===== src/rtl/spi_word_rx.sv =====
// SPI mode-0 word receiver: synchronizes csn/sck/mosi into clk, shifts MSB-first
// frames of WIDTH bits, and flags non-BCD words and frames of the wrong length.
module spi_word_rx #(
  parameter int WIDTH       = 32,
  parameter int SYNC_STAGES = 2
) (
  input  logic             clk,
  input  logic             rst_n,
  input  logic             csn,
  input  logic             sck,
  input  logic             mosi,
  output logic [WIDTH-1:0] data,
  output logic             valid,
  output logic             bcd_err,
  output logic             frame_err,
  output logic             busy
);

  localparam int CW = $clog2(WIDTH + 1);

  typedef enum logic [1:0] {
    ST_IDLE  = 2'd0,
    ST_SHIFT = 2'd1,
    ST_HOLD  = 2'd2,
    ST_ARM   = 2'd3
  } state_t;

  state_t                 r_state;
  state_t                 w_state_nx;
  logic [SYNC_STAGES-1:0] r_csn_sync;
  logic [SYNC_STAGES-1:0] r_sck_sync;
  logic [SYNC_STAGES-1:0] r_mosi_sync;
  logic                   r_csn_d;
  logic                   r_sck_d;
  logic [1:0]             r_arm_cnt;
  logic [CW-1:0]          r_cnt;
  logic [WIDTH-1:0]       r_shift;
  logic                   r_ovf;
  logic                   r_valid_d;
  logic                   r_ferr_d;

  logic             w_csn_s;
  logic             w_sck_s;
  logic             w_mosi_s;
  logic             w_csn_rise;
  logic             w_csn_fall;
  logic             w_sck_rise;
  logic             w_shift_en;
  logic             w_load;
  logic             w_ferr_evt;
  logic             w_ovf_set;
  logic [WIDTH-1:0] w_shift_nx;

  function automatic logic f_bcd_err(input logic [WIDTH-1:0] w);
    logic e;
    e = 1'b0;
    for (int i = 0; i < WIDTH / 4; i++) begin
      e = e | (w[4*i +: 4] > 4'd9);
    end
    return e;
  endfunction

  assign w_csn_s    = r_csn_sync[SYNC_STAGES-1];
  assign w_sck_s    = r_sck_sync[SYNC_STAGES-1];
  assign w_mosi_s   = r_mosi_sync[SYNC_STAGES-1];
  assign w_csn_rise = w_csn_s & ~r_csn_d;
  assign w_csn_fall = ~w_csn_s & r_csn_d;
  assign w_sck_rise = w_sck_s & ~r_sck_d;
  assign w_shift_nx = {r_shift[WIDTH-2:0], w_mosi_s};
  assign busy       = (r_state == ST_SHIFT) || (r_state == ST_HOLD);

  // State register, synchronizers, datapath and output pulse pipeline
  always_ff @(posedge clk) begin
    if (!rst_n) begin
      r_state     <= ST_ARM;
      r_csn_sync  <= {SYNC_STAGES{1'b1}};
      r_sck_sync  <= {SYNC_STAGES{1'b0}};
      r_mosi_sync <= {SYNC_STAGES{1'b0}};
      r_csn_d     <= 1'b1;
      r_sck_d     <= 1'b0;
      r_arm_cnt   <= 2'd0;
      r_cnt       <= {CW{1'b0}};
      r_shift     <= {WIDTH{1'b0}};
      r_ovf       <= 1'b0;
      r_valid_d   <= 1'b0;
      r_ferr_d    <= 1'b0;
      data        <= {WIDTH{1'b0}};
      bcd_err     <= 1'b0;
      valid       <= 1'b0;
      frame_err   <= 1'b0;
    end else begin
      r_csn_sync  <= {r_csn_sync[SYNC_STAGES-2:0], csn};
      r_sck_sync  <= {r_sck_sync[SYNC_STAGES-2:0], sck};
      r_mosi_sync <= {r_mosi_sync[SYNC_STAGES-2:0], mosi};
      r_csn_d     <= w_csn_s;
      r_sck_d     <= w_sck_s;
      r_state     <= w_state_nx;
      // The reset-time ones must drain from the csn pipe before csn counts as high
      if ((r_state == ST_ARM) && w_csn_s) begin
        r_arm_cnt <= (r_arm_cnt == 2'(SYNC_STAGES)) ? r_arm_cnt : r_arm_cnt + 2'd1;
      end else begin
        r_arm_cnt <= 2'd0;
      end
      if ((r_state == ST_IDLE) && w_csn_fall) begin
        r_cnt   <= {CW{1'b0}};
        r_shift <= {WIDTH{1'b0}};
      end else if (w_shift_en) begin
        r_shift <= w_shift_nx;
        r_cnt   <= (r_cnt == CW'(WIDTH)) ? r_cnt : r_cnt + {{(CW-1){1'b0}}, 1'b1};
      end else begin
        r_cnt   <= r_cnt;
        r_shift <= r_shift;
      end
      if (w_load) begin
        data    <= w_shift_nx;
        bcd_err <= f_bcd_err(w_shift_nx);
      end else begin
        data    <= data;
        bcd_err <= bcd_err;
      end
      if (r_state != ST_HOLD) begin
        r_ovf <= 1'b0;
      end else if (w_csn_rise) begin
        r_ovf <= 1'b0;
      end else begin
        r_ovf <= r_ovf | w_ovf_set;
      end
      r_valid_d <= w_load;
      r_ferr_d  <= w_ferr_evt;
      valid     <= r_valid_d;
      frame_err <= r_ferr_d & ~r_valid_d;
    end
  end

  // Next-state logic; a csn rise always beats a coincident sck rise
  always_comb begin
    w_state_nx = r_state;
    case (r_state)
      ST_ARM: begin
        if (w_csn_s && (r_arm_cnt == 2'(SYNC_STAGES))) w_state_nx = ST_IDLE;
        else                                           w_state_nx = ST_ARM;
      end
      ST_IDLE: begin
        if (w_csn_fall) w_state_nx = ST_SHIFT;
        else            w_state_nx = ST_IDLE;
      end
      ST_SHIFT: begin
        if (w_csn_rise)                                     w_state_nx = ST_IDLE;
        else if (w_sck_rise && (r_cnt == CW'(WIDTH - 1)))   w_state_nx = ST_HOLD;
        else                                                w_state_nx = ST_SHIFT;
      end
      ST_HOLD: begin
        if (w_csn_rise) w_state_nx = ST_IDLE;
        else            w_state_nx = ST_HOLD;
      end
      default: w_state_nx = ST_ARM;
    endcase
  end

  // Per-state datapath strobes
  always_comb begin
    w_shift_en = 1'b0;
    w_load     = 1'b0;
    w_ferr_evt = 1'b0;
    w_ovf_set  = 1'b0;
    case (r_state)
      ST_SHIFT: begin
        w_shift_en = w_sck_rise & ~w_csn_rise;
        w_load     = w_sck_rise & ~w_csn_rise & (r_cnt == CW'(WIDTH - 1));
        w_ferr_evt = w_csn_rise & (r_cnt != {CW{1'b0}});
      end
      ST_HOLD: begin
        w_ovf_set  = w_sck_rise & ~w_csn_rise;
        w_ferr_evt = w_csn_rise & r_ovf;
      end
      default: begin
        w_shift_en = 1'b0;
        w_load     = 1'b0;
        w_ferr_evt = 1'b0;
        w_ovf_set  = 1'b0;
      end
    endcase
  end

endmodule


===== config.mk =====
export PLATFORM = ihp-sg13g2
export DESIGN_NAME = spi_word_rx
export DESIGN_NICKNAME = d
export VERILOG_FILES = /design/src/rtl/spi_word_rx.sv
export SDC_FILE = /design/constraint.sdc
export NUM_CORES = 1
export LEC_CHECK = 0
export BUFFER_PORTS_ARGS = -buffer_cell sg13g2_buf_4
export CAP_MARGIN = 20
export CORE_ASPECT_RATIO = 1.75
export CORE_MARGIN = 25
export CORE_UTILIZATION = 35
export DETAILED_ROUTE_END_ITERATION = 8
export PLACE_DENSITY = 0.57
export SLEW_MARGIN = 10
export SYNTH_ARGS = -nofsm -noshare
export SYNTH_HDL_FRONTEND = slang
export SYNTH_SLANG_ARGS = --single-unit
export TNS_END_PERCENT = 1

===== constraint.sdc =====
create_clock -name clk -period 1.2 [get_ports clk]
set_clock_uncertainty 0.1 [all_clocks]
set_input_delay 0.24 -clock clk [delete_from_list [all_inputs] [get_ports clk]]
set_output_delay 0.24 -clock clk [all_outputs]
set_load 0.1 [all_outputs]

# After elaboration in Yosys (flattened, before gate mapping)

Cells that the tools add are included.
Widths: inputs -> output; s select.

Register bits after elaboration: 87
Input port bits: 5
Output and inout port bits: 36
Logic and storage cells: 77

Add/subtract/negate cells: 2
Magnitude comparators: 8
Equality and inequality tests: 7
Mux-type cells: 10
Bitwise logic cells: 23
Reductions and logical operators: 11

Operators by type and width:

| operator            | count |
|---|---|
| $gt 4x4->1 const B  | 8 |
| $and 1x1->1         | 8 |
| $mux 2              | 4 |
| $or 1x1->1          | 8 |
| $pmux 2 s4          | 1 |
| $not 1->1           | 7 |
| $add 6x1->6 const B | 1 |
| $eq 2x2->1 const B  | 3 |
| $eq 6x5->1 const B  | 1 |
| $eq 6x6->1 const B  | 1 |
| $reduce_bool 6->1   | 1 |
| $logic_and 1x1->1   | 4 |
| $mux 1              | 4 |
| $reduce_and 2->1    | 2 |
| $reduce_or 3->1     | 1 |
| $add 2x1->2 const B | 1 |
| $eq 2x1->1 const B  | 1 |
| $logic_not 2->1     | 1 |
| $ne 2x2->1 const B  | 1 |
| $pmux 1 s2          | 1 |
| $reduce_or 2->1     | 1 |
| $logic_or 1x1->1    | 1 |

# Longest topological paths before layout

Gate-level depths: netlist of run 1.

Depth in word-level cells: 8
Depth in mapped cells: 7
Depth with buffers taken out: 4

# Worst setup path after synthesis of run 1

OpenSTA, ideal clock, no wires.

Path type: register to register
From: register r_state[1]
To: register r_cnt[5]
Setup time: 0.122 ns
Arrival: 0.965 ns
Required time: 0.978 ns
Slack: 0.013 ns
Cell stages (with the launch flop): 7
Buffers on the path: 2
Period minus slack after synthesis: 1.187 ns
Cells stage by stage: dfrbpq_1 -> nand2b_1 -> or3_1 -> buf_1 -> buf_4 -> nor3_1 -> mux2_1

Longest elaborated chain between the ends: 3
Elaborated cells between the ends (all ways): 6
Those cells by class: 1 x eq/ne; 1 x mux; 4 x reduce/logical

RTL lines:

| item                                                                        | line     | RTL |
|---|---|---|
| start, declared                                                             | 28       | `state_t r_state;` |
| start signal, assigned                                                      | 97       | `r_state <= w_state_nx;` |
| $eq 2x1->1 / $logic_not 2->1 (equally long branches)                        | 166, 104 |  |
| $mux 1 / $logic_and 1x1->1 (equally long branches)                          | 166, 104 |  |
| $reduce_and 2->1 (no source line) / $reduce_or 2->1 (equally long branches) | -        |  |
| end signal, assigned                                                        | 105      | `r_cnt <= {CW{1'b0}};` |
| end signal, assigned                                                        | 109      | `r_cnt <= (r_cnt == CW'(WIDTH)) ? r_cnt : r_cnt + {{(CW-1){1'b0}}, 1'b1};` |
| end signal, assigned                                                        | 111      | `r_cnt <= r_cnt;` |
| end, declared                                                               | 36       | `logic [CW-1:0] r_cnt;` |

Several ways; a longest one is shown, not always the timed one.
A chain may end at the register's enable or synchronous reset.

# Worst setup path in the final report of run 1

From: register r_state[1]
To: output port busy

Longest elaborated chain between the ends: 2
Elaborated cells between the ends (all ways): 3
Those cells by class: 2 x eq/ne; 1 x reduce/logical

RTL lines:

| item                                            | line | RTL |
|---|---|---|
| $eq 2x1->1 / $eq 2x2->1 (equally long branches) | 70   | `assign busy = (r_state == ST_SHIFT) \|\| (r_state == ST_HOLD);` |
| $logic_or 1x1->1 *                              | 70   |  |
| end, declared                                   | 16   | `output logic busy` |

Mark *: on every way between the ends. The rest lies on a longest branch, timed or not.

==> impl_metrics.yaml, run 1 <==
die:
  ioPinCount: 41
  die-area_mm2: 0.0371
  coreArea_mm2: 0.0196
  die-height_um: 237
  start_util: 0.355
  num_rows: 49
  taps: 0
  dieWidth_um: 157
timing:
  slew_violations: 0
  fmax_ghz: 0.809
  finalCritPeriodShare: 1.03
  fin_ws_ps: -36.2
  whs_ps: 84.3
  drv_fanout: 1
  rsz0062_at_grt: "true"
  setup_violations: 1
  finalCriticalPeriod_ps: 1240
  worst_pin_slew_ps: 234
  relSlewSlack: 0.907
  hold_viol_final: 0
critical_path:
  cp_max_fo: 2
  worstSetupPathType: "flop to output pin"
  rr_endpoint: "data[26]"
  critPathRequiredTime_ps: 860
  crit_arrival_ps: 900
  cp-start-kind: "flop"
  ff2ff_setup_slack_ps: 10
  cp-end-kind: "output pin"
  cp-endpoint: "busy"
  rr_worst_depth: 7
  crit_start: "r_state[1]"
  reg2reg_from: "r_state[1]"
detailed_routing:
  remaining_drc_errors: 0
  metal3_length_um: 4970
  drtIter0Drc: 161
  drt_wl_total_um: 12500
  via_per_inst: 5.19
  drt_first_pass_iters: 4
  vias: 3027
  routedLengthmetal2_um: 7250
  antenna_left: 0
  wl_per_cell_um: 21.4
  wl_metal4_um: 230
placement:
  gp_congestion: 0.498
  dp_slack_ps: -18.7
  post_dp_cell_area_mm2: 0.00838
  place_hpwl_um: 9720
  port_buffers: 40
layout:
  fill_cells: 1193
  postLayoutCoreUtil: 0.478
  n_antenna_cell: 0
  final_area_mm2: 0.00938
  seq_area_mm2: 0.00426
  area_growth_syn_to_layout_pct: 34.5
  final_layout_size_suffix_gt1_frac: 0.177
  fin_nets: 581
  multi_input_area_mm2: 0.00217
pwr:
  p_leak_nw: 689
  vdd_ir_drop_max_uv: 7030
  p_per_area_mw_per_mm2: 802
  total_power_mw: 7.53
clock_network:
  cts.sink_count: 87
  htreeDepth: 4
  clk_pin_slew_ps: 30
  cts_tree: "done"
  clock_path_buffers: 2
  root_buffer: "buf_8"
  cts_buffers: 17
  clk_latency_ps: 290
run_status:
  violations: "max-fanout violations, negative setup slack"
  status: "finished with violations"
logic_synthesis:
  yosysWarningCount: 1
  syn_area_mm2: 0.00697
  synthDistinctLibCells: 25
  synth-seq-cells: 87
  avgSynthCellArea_um2: 17.8
  syn_inst: 392
  seq_area_frac_synth: 0.611
grt:
  grt_pass1_vias: 3190
  grt_start_max_net_pins: 17
  track_usage: 0.0491
  grt_pass1_wl_um: 20100
  antenna_found_initial: 0
  grt-ovfl-total: 0
run:
  maxCapViolCount: 0
min_path:
  worstHoldPathType: "primary input to flop"
-- area by class of cell --
type	count	share of cell area
Sequential cell	87	0.454
Multi-Input combinational cell	238	0.231
Timing Repair Buffer	107	0.140
Clock buffer	17	0.0799
Tie cell	87	0.0673
Inverter	38	0.0222
Clock inverter	9	0.00522
-- state kept, by name, indices dropped and copies added, names as in the netlist, 2 cells and up --
signal       flops
data            32
r_shift         31
r_cnt            6
r_arm_cnt        2
r_csn_sync       2
r_mosi_sync      2
r_sck_sync       2
r_state          2
-- layout by cell type (no fill, tap or decap), types with 3 or more instances in the layout --
cell | netlist | final
and2_1 | 6 | 6
nand3b_1 | 5 | 5
inv_1 | 38 | 46
nor2_1 | 7 | 7
nand2b_1 | 7 | 7
buf_1 | 9 | 24
tiehi | 1 | 87
dlygate4sd3_1 | 0 | 3
buf_4 | 2 | 48
a21oi_1 | 37 | 37
dfrbpq_1 | 87 | 87
nor4_1 | 3 | 3
buf_8 | 6 | 8
buf_16 | 0 | 16
nand2_1 | 68 | 67
buf_2 | 11 | 25
o21ai_1 | 45 | 45
nor3_1 | 7 | 7
nand3_1 | 6 | 6
nand4_1 | 34 | 34
-- layer usage --
layer | vias up | part of all wire | track usage
Metal3 | 39 | 0.40 | 0.0721
Metal5 | - | 0.0026 | 0
Metal2 | 1307 | 0.58 | 0.131
Metal4 | 4 | 0.018 | 0
Metal1 | 1677 | - | -
-- what timing repair did --
item,4_1_cts,5_1_grt
endpoints found under the setup margin,22,70
setup buffers,6,0
hold buffers,3,0
hold endpoints to repair,3,0
cloned,0,0
pin swaps,4,6
gates resized for setup,11,19
-- cells in the mapped netlist --
master	instances	area share
nand2b_1	7	0.0091
buf_8	6	0.020
nand3b_1	5	0.0091
nor2b_1	2	0.0026
nor2_1	7	0.0073
inv_1	38	0.030
dfrbpq_1	87	0.61
nor4_1	3	0.0047
nor3_1	7	0.0091
nand2_1	68	0.071
or2_1	2	0.0026
tiehi	1	0.0010
and2_1	6	0.0078
nand3_1	6	0.0078
buf_1	9	0.0094
buf_2	11	0.014
o21ai_1	45	0.059
buf_4	2	0.0042
nor3_2	2	0.0047
xnor2_1	2	0.0042
a21oi_1	37	0.048
or3_1	2	0.0036
nand4_1	34	0.053
nor2b_2	1	0.0018
mux2_1	2	0.0052
-- worst max-delay path, stage by stage (launching register included) --
cell and delay [ps]:
dfrbpq_1 170, nand2b_1 80, buf_2 80, inv_2 30, or2_1 120, buf_8 120
-- power breakdown --
group          total [mW]  switching, mW  internal (mW)
registers            4.03         0.0244           4.00
logic               0.571          0.327          0.244
clock network        2.93          0.910           2.02
-- cell families after synthesis --
kind of cell	after synthesis	share of synthesized area
other	1	0.00104
AOI/OAI and AO/OA	82	0.107
and+or+nand+nor	152	0.194
muxes	2	0.00520
buffers and inverters	66	0.0778
xor gates and xnor gates	2	0.00416
DFF	87	0.611
-- through the flow --
stage | TNS (ps) | instances
6_report | -36.2 | 583
5_1_grt | -3100 | 583
4_1_cts | -259 | 583
3_5_place_dp | -59.3 | 548
3_3_place_gp | -17.5 | 548
2_1_floorplan | 0 | 478
-- worst min path at each step --
stage | startpoint | to | slack [ps] | depth (start not counted)
4_1_cts | rst_n | data[26] | 70 | 3
3_3_place_gp | r_mosi_sync[0] | r_mosi_sync[1] | 150 | 1
2_1_floorplan | r_valid_d | frame_err | 130 | 1
5_1_grt | rst_n | data[26] | 90 | 3
6_report | rst_n | data[26] | 80 | 3
3_5_place_dp | r_ferr_d | frame_err | 150 | 2
Note: power is estimated with default switching activity, not from simulation.
==> run 2: changes to the inputs <==
--- a/config.mk
+++ b/config.mk
@@ -12,6 +12,7 @@
 export CORE_UTILIZATION = 35
 export DETAILED_ROUTE_END_ITERATION = 8
 export PLACE_DENSITY = 0.57
+export REMOVE_ABC_BUFFERS = 1
 export SLEW_MARGIN = 10
 export SYNTH_ARGS = -nofsm -noshare
 export SYNTH_HDL_FRONTEND = slang
==> run 2 against run 1 <==
- the run still ends with max-fanout violations, negative setup slack unresolved
- non-clock buffer count increased by 5
- die area unchanged
- sequential share of layout area decreased by 1.1 points
- critical path type is now flop to flop
==> impl_metrics.yaml, run 2 (same netlist as run 1, synthesis figures left out) <==
pwr:
  comb_power_share: 0.079
  p_per_area_mw_per_mm2: 785
  vdd_ir_drop_max_uv: 6320
  seq_power_share: 0.534
  p_int_mw: 6.28
  p_leak_nw: 685
  p_switching_mw: 1.28
  swShare: 0.169
  p_clk_frac: 0.387
detailed_routing:
  routedLengthmetal2_um: 7670
  antenna_left: 0
  drt_wl_total_um: 12800
  remaining_drc_errors: 0
  wl_per_cell_um: 21.8
  via_per_inst: 5.12
  vias: 3013
  wl_metal4_um: 178
  metal3_length_um: 4980
  drtIter0Drc: 153
  drt_first_pass_iters: 4
placement:
  dp_slack_ps: -28.3
  place_hpwl_um: 9950
  port_buffers: 40
  gp_congestion: 0.489
timing:
  relSlewSlack: 0.924
  finalCritPeriodShare: 1.02
  setup_violations: 19
  rsz0062_at_grt: "true"
  tns_ps: -126
  hold_viol_final: 0
  fmax_ghz: 0.819
  drv_fanout: 1
  fin_ws_ps: -21.7
  finalCriticalPeriod_ps: 1220
  slew_violations: 0
  worst_pin_slew_ps: 192
critical_path:
  worstSetupPathType: "flop to flop"
  crit_chain: "nand3_1 -> or3_1 -> o21ai_1 -> buf_4 -> buf_8 -> nand3b_1"
  critPathRequiredTime_ps: 1270
  path_depth: 6
  rr_worst_depth: 6
  crit_arrival_ps: 1290
  cp_slowest_cell: "dfrbpq_1"
  worst-path-buf-inv: 2
  cp-start-kind: "flop"
  reg2reg_from: "r_cnt[0]"
  cp_max_fo: 7
  max_stage_delay_ps: 180
  cp-end-kind: "flop"
  crit_start: "r_cnt[0]"
  crit_family: "simple AND/OR/NAND/NOR gates"
layout:
  fill_cells: 1158
  seq_area_mm2: 0.00426
  regMostFlops: "data"
  largest_reg_flops: 32
  final_layout_size_suffix_gt1_frac: 0.184
  fin_nets: 586
  multi_input_area_mm2: 0.00219
  final_cell_mix: "87 x dfrbpq_1, 87 x tiehi, 67 x nand2_1, 47 x inv_1, 47 x buf_4"
  area_growth_syn_to_layout_pct: 38.0
  reg_top3: "data x32, r_shift x31, r_cnt x6"
  n_antenna_cell: 0
run:
  maxCapViolCount: 0
die:
  start_util: 0.355
  dieWidth_um: 157
  coreArea_mm2: 0.0196
  num_rows: 49
  die-height_um: 237
  die-area_mm2: 0.0371
  ioPinCount: 41
  taps: 0
clock_network:
  cts_buffers: 17
  root_buffer: "buf_8"
  clock_path_buffers: 2
  clk_latency_ps: 290
  htreeDepth: 4
  cts_tree: "done"
  clk_pin_slew_ps: 30
  cts.sink_count: 87
grt:
  track_usage: 0.0506
  grt_start_max_net_pins: 17
  grt_pass1_vias: 3116
  grt_pass1_wl_um: 20500
  antenna_found_initial: 0
  grt-ovfl-total: 0
run_status:
  violations: "max-fanout violations, negative setup slack"
  status: "finished with violations"
min_path:
  hold_start: "rst_n"
  worstHoldPathType: "primary input to flop"
  hold_depth: 2
## run 2: worst paths after layout
check               endpoint  slack, ps
setup / recovery  r_state[1]        -20
setup reg to reg  r_state[1]        -20
hold reg to reg    frame_err        150
hold / removal       r_csn_d         50
## run 2: metrics by stage
stage	utilization	power, mW	hold WS (ps)	cells	cell area, um2
global route	0.490	7.78	47.3	588	9630
detailed placement	0.435	4.56	148	549	8550
CTS	0.481	7.58	50.6	581	9450
global placement	0.435	4.55	151	549	8550
finish	0.490	7.56	53.3	588	9630
floorplan	-	4.35	134	450	7260
## run 2: per-layer routing
layer / GRT usage / vias to the layer above / part of all wire
Metal5: 0 / - / 0
Metal4: 0.000991 / 0 / 0.014
Metal3: 0.0696 / 26 / 0.39
Metal2: 0.140 / 1296 / 0.60
Metal1: - / 1691 / -
## run 2: timing repair
action | in CTS | in global routing
hold buffers | 3 | 0
setup buffers | 3 | 7
pin swaps | 3 | 6
endpoints found under the hold margin | 3 | 0
gates resized for setup | 8 | 22
setup endpoints to repair | 40 | 72
## run 2: layout make-up
type | instances | area share
multi-input combinational | 238 | 0.228
inverter | 38 | 0.0215
sequential | 87 | 0.443
timing repair buffer | 112 | 0.159
clock inverter | 9 | 0.00509
tie | 87 | 0.0656
clock buffer | 17 | 0.0779
## run 2: power groups by stage
| stage | Combinational [mW] | Clock [mW] | Sequential (mW) |
|---|---|---|---|
| after global routing | 0.651 | 3.10 | 4.03 |
| after CTS | 0.562 | 2.99 | 4.03 |
| after floorplan | 0.279 | 0 | 4.07 |
| after global placement | 0.489 | 0 | 4.06 |
| final | 0.599 | 2.92 | 4.03 |
| after detailed placement | 0.492 | 0 | 4.07 |
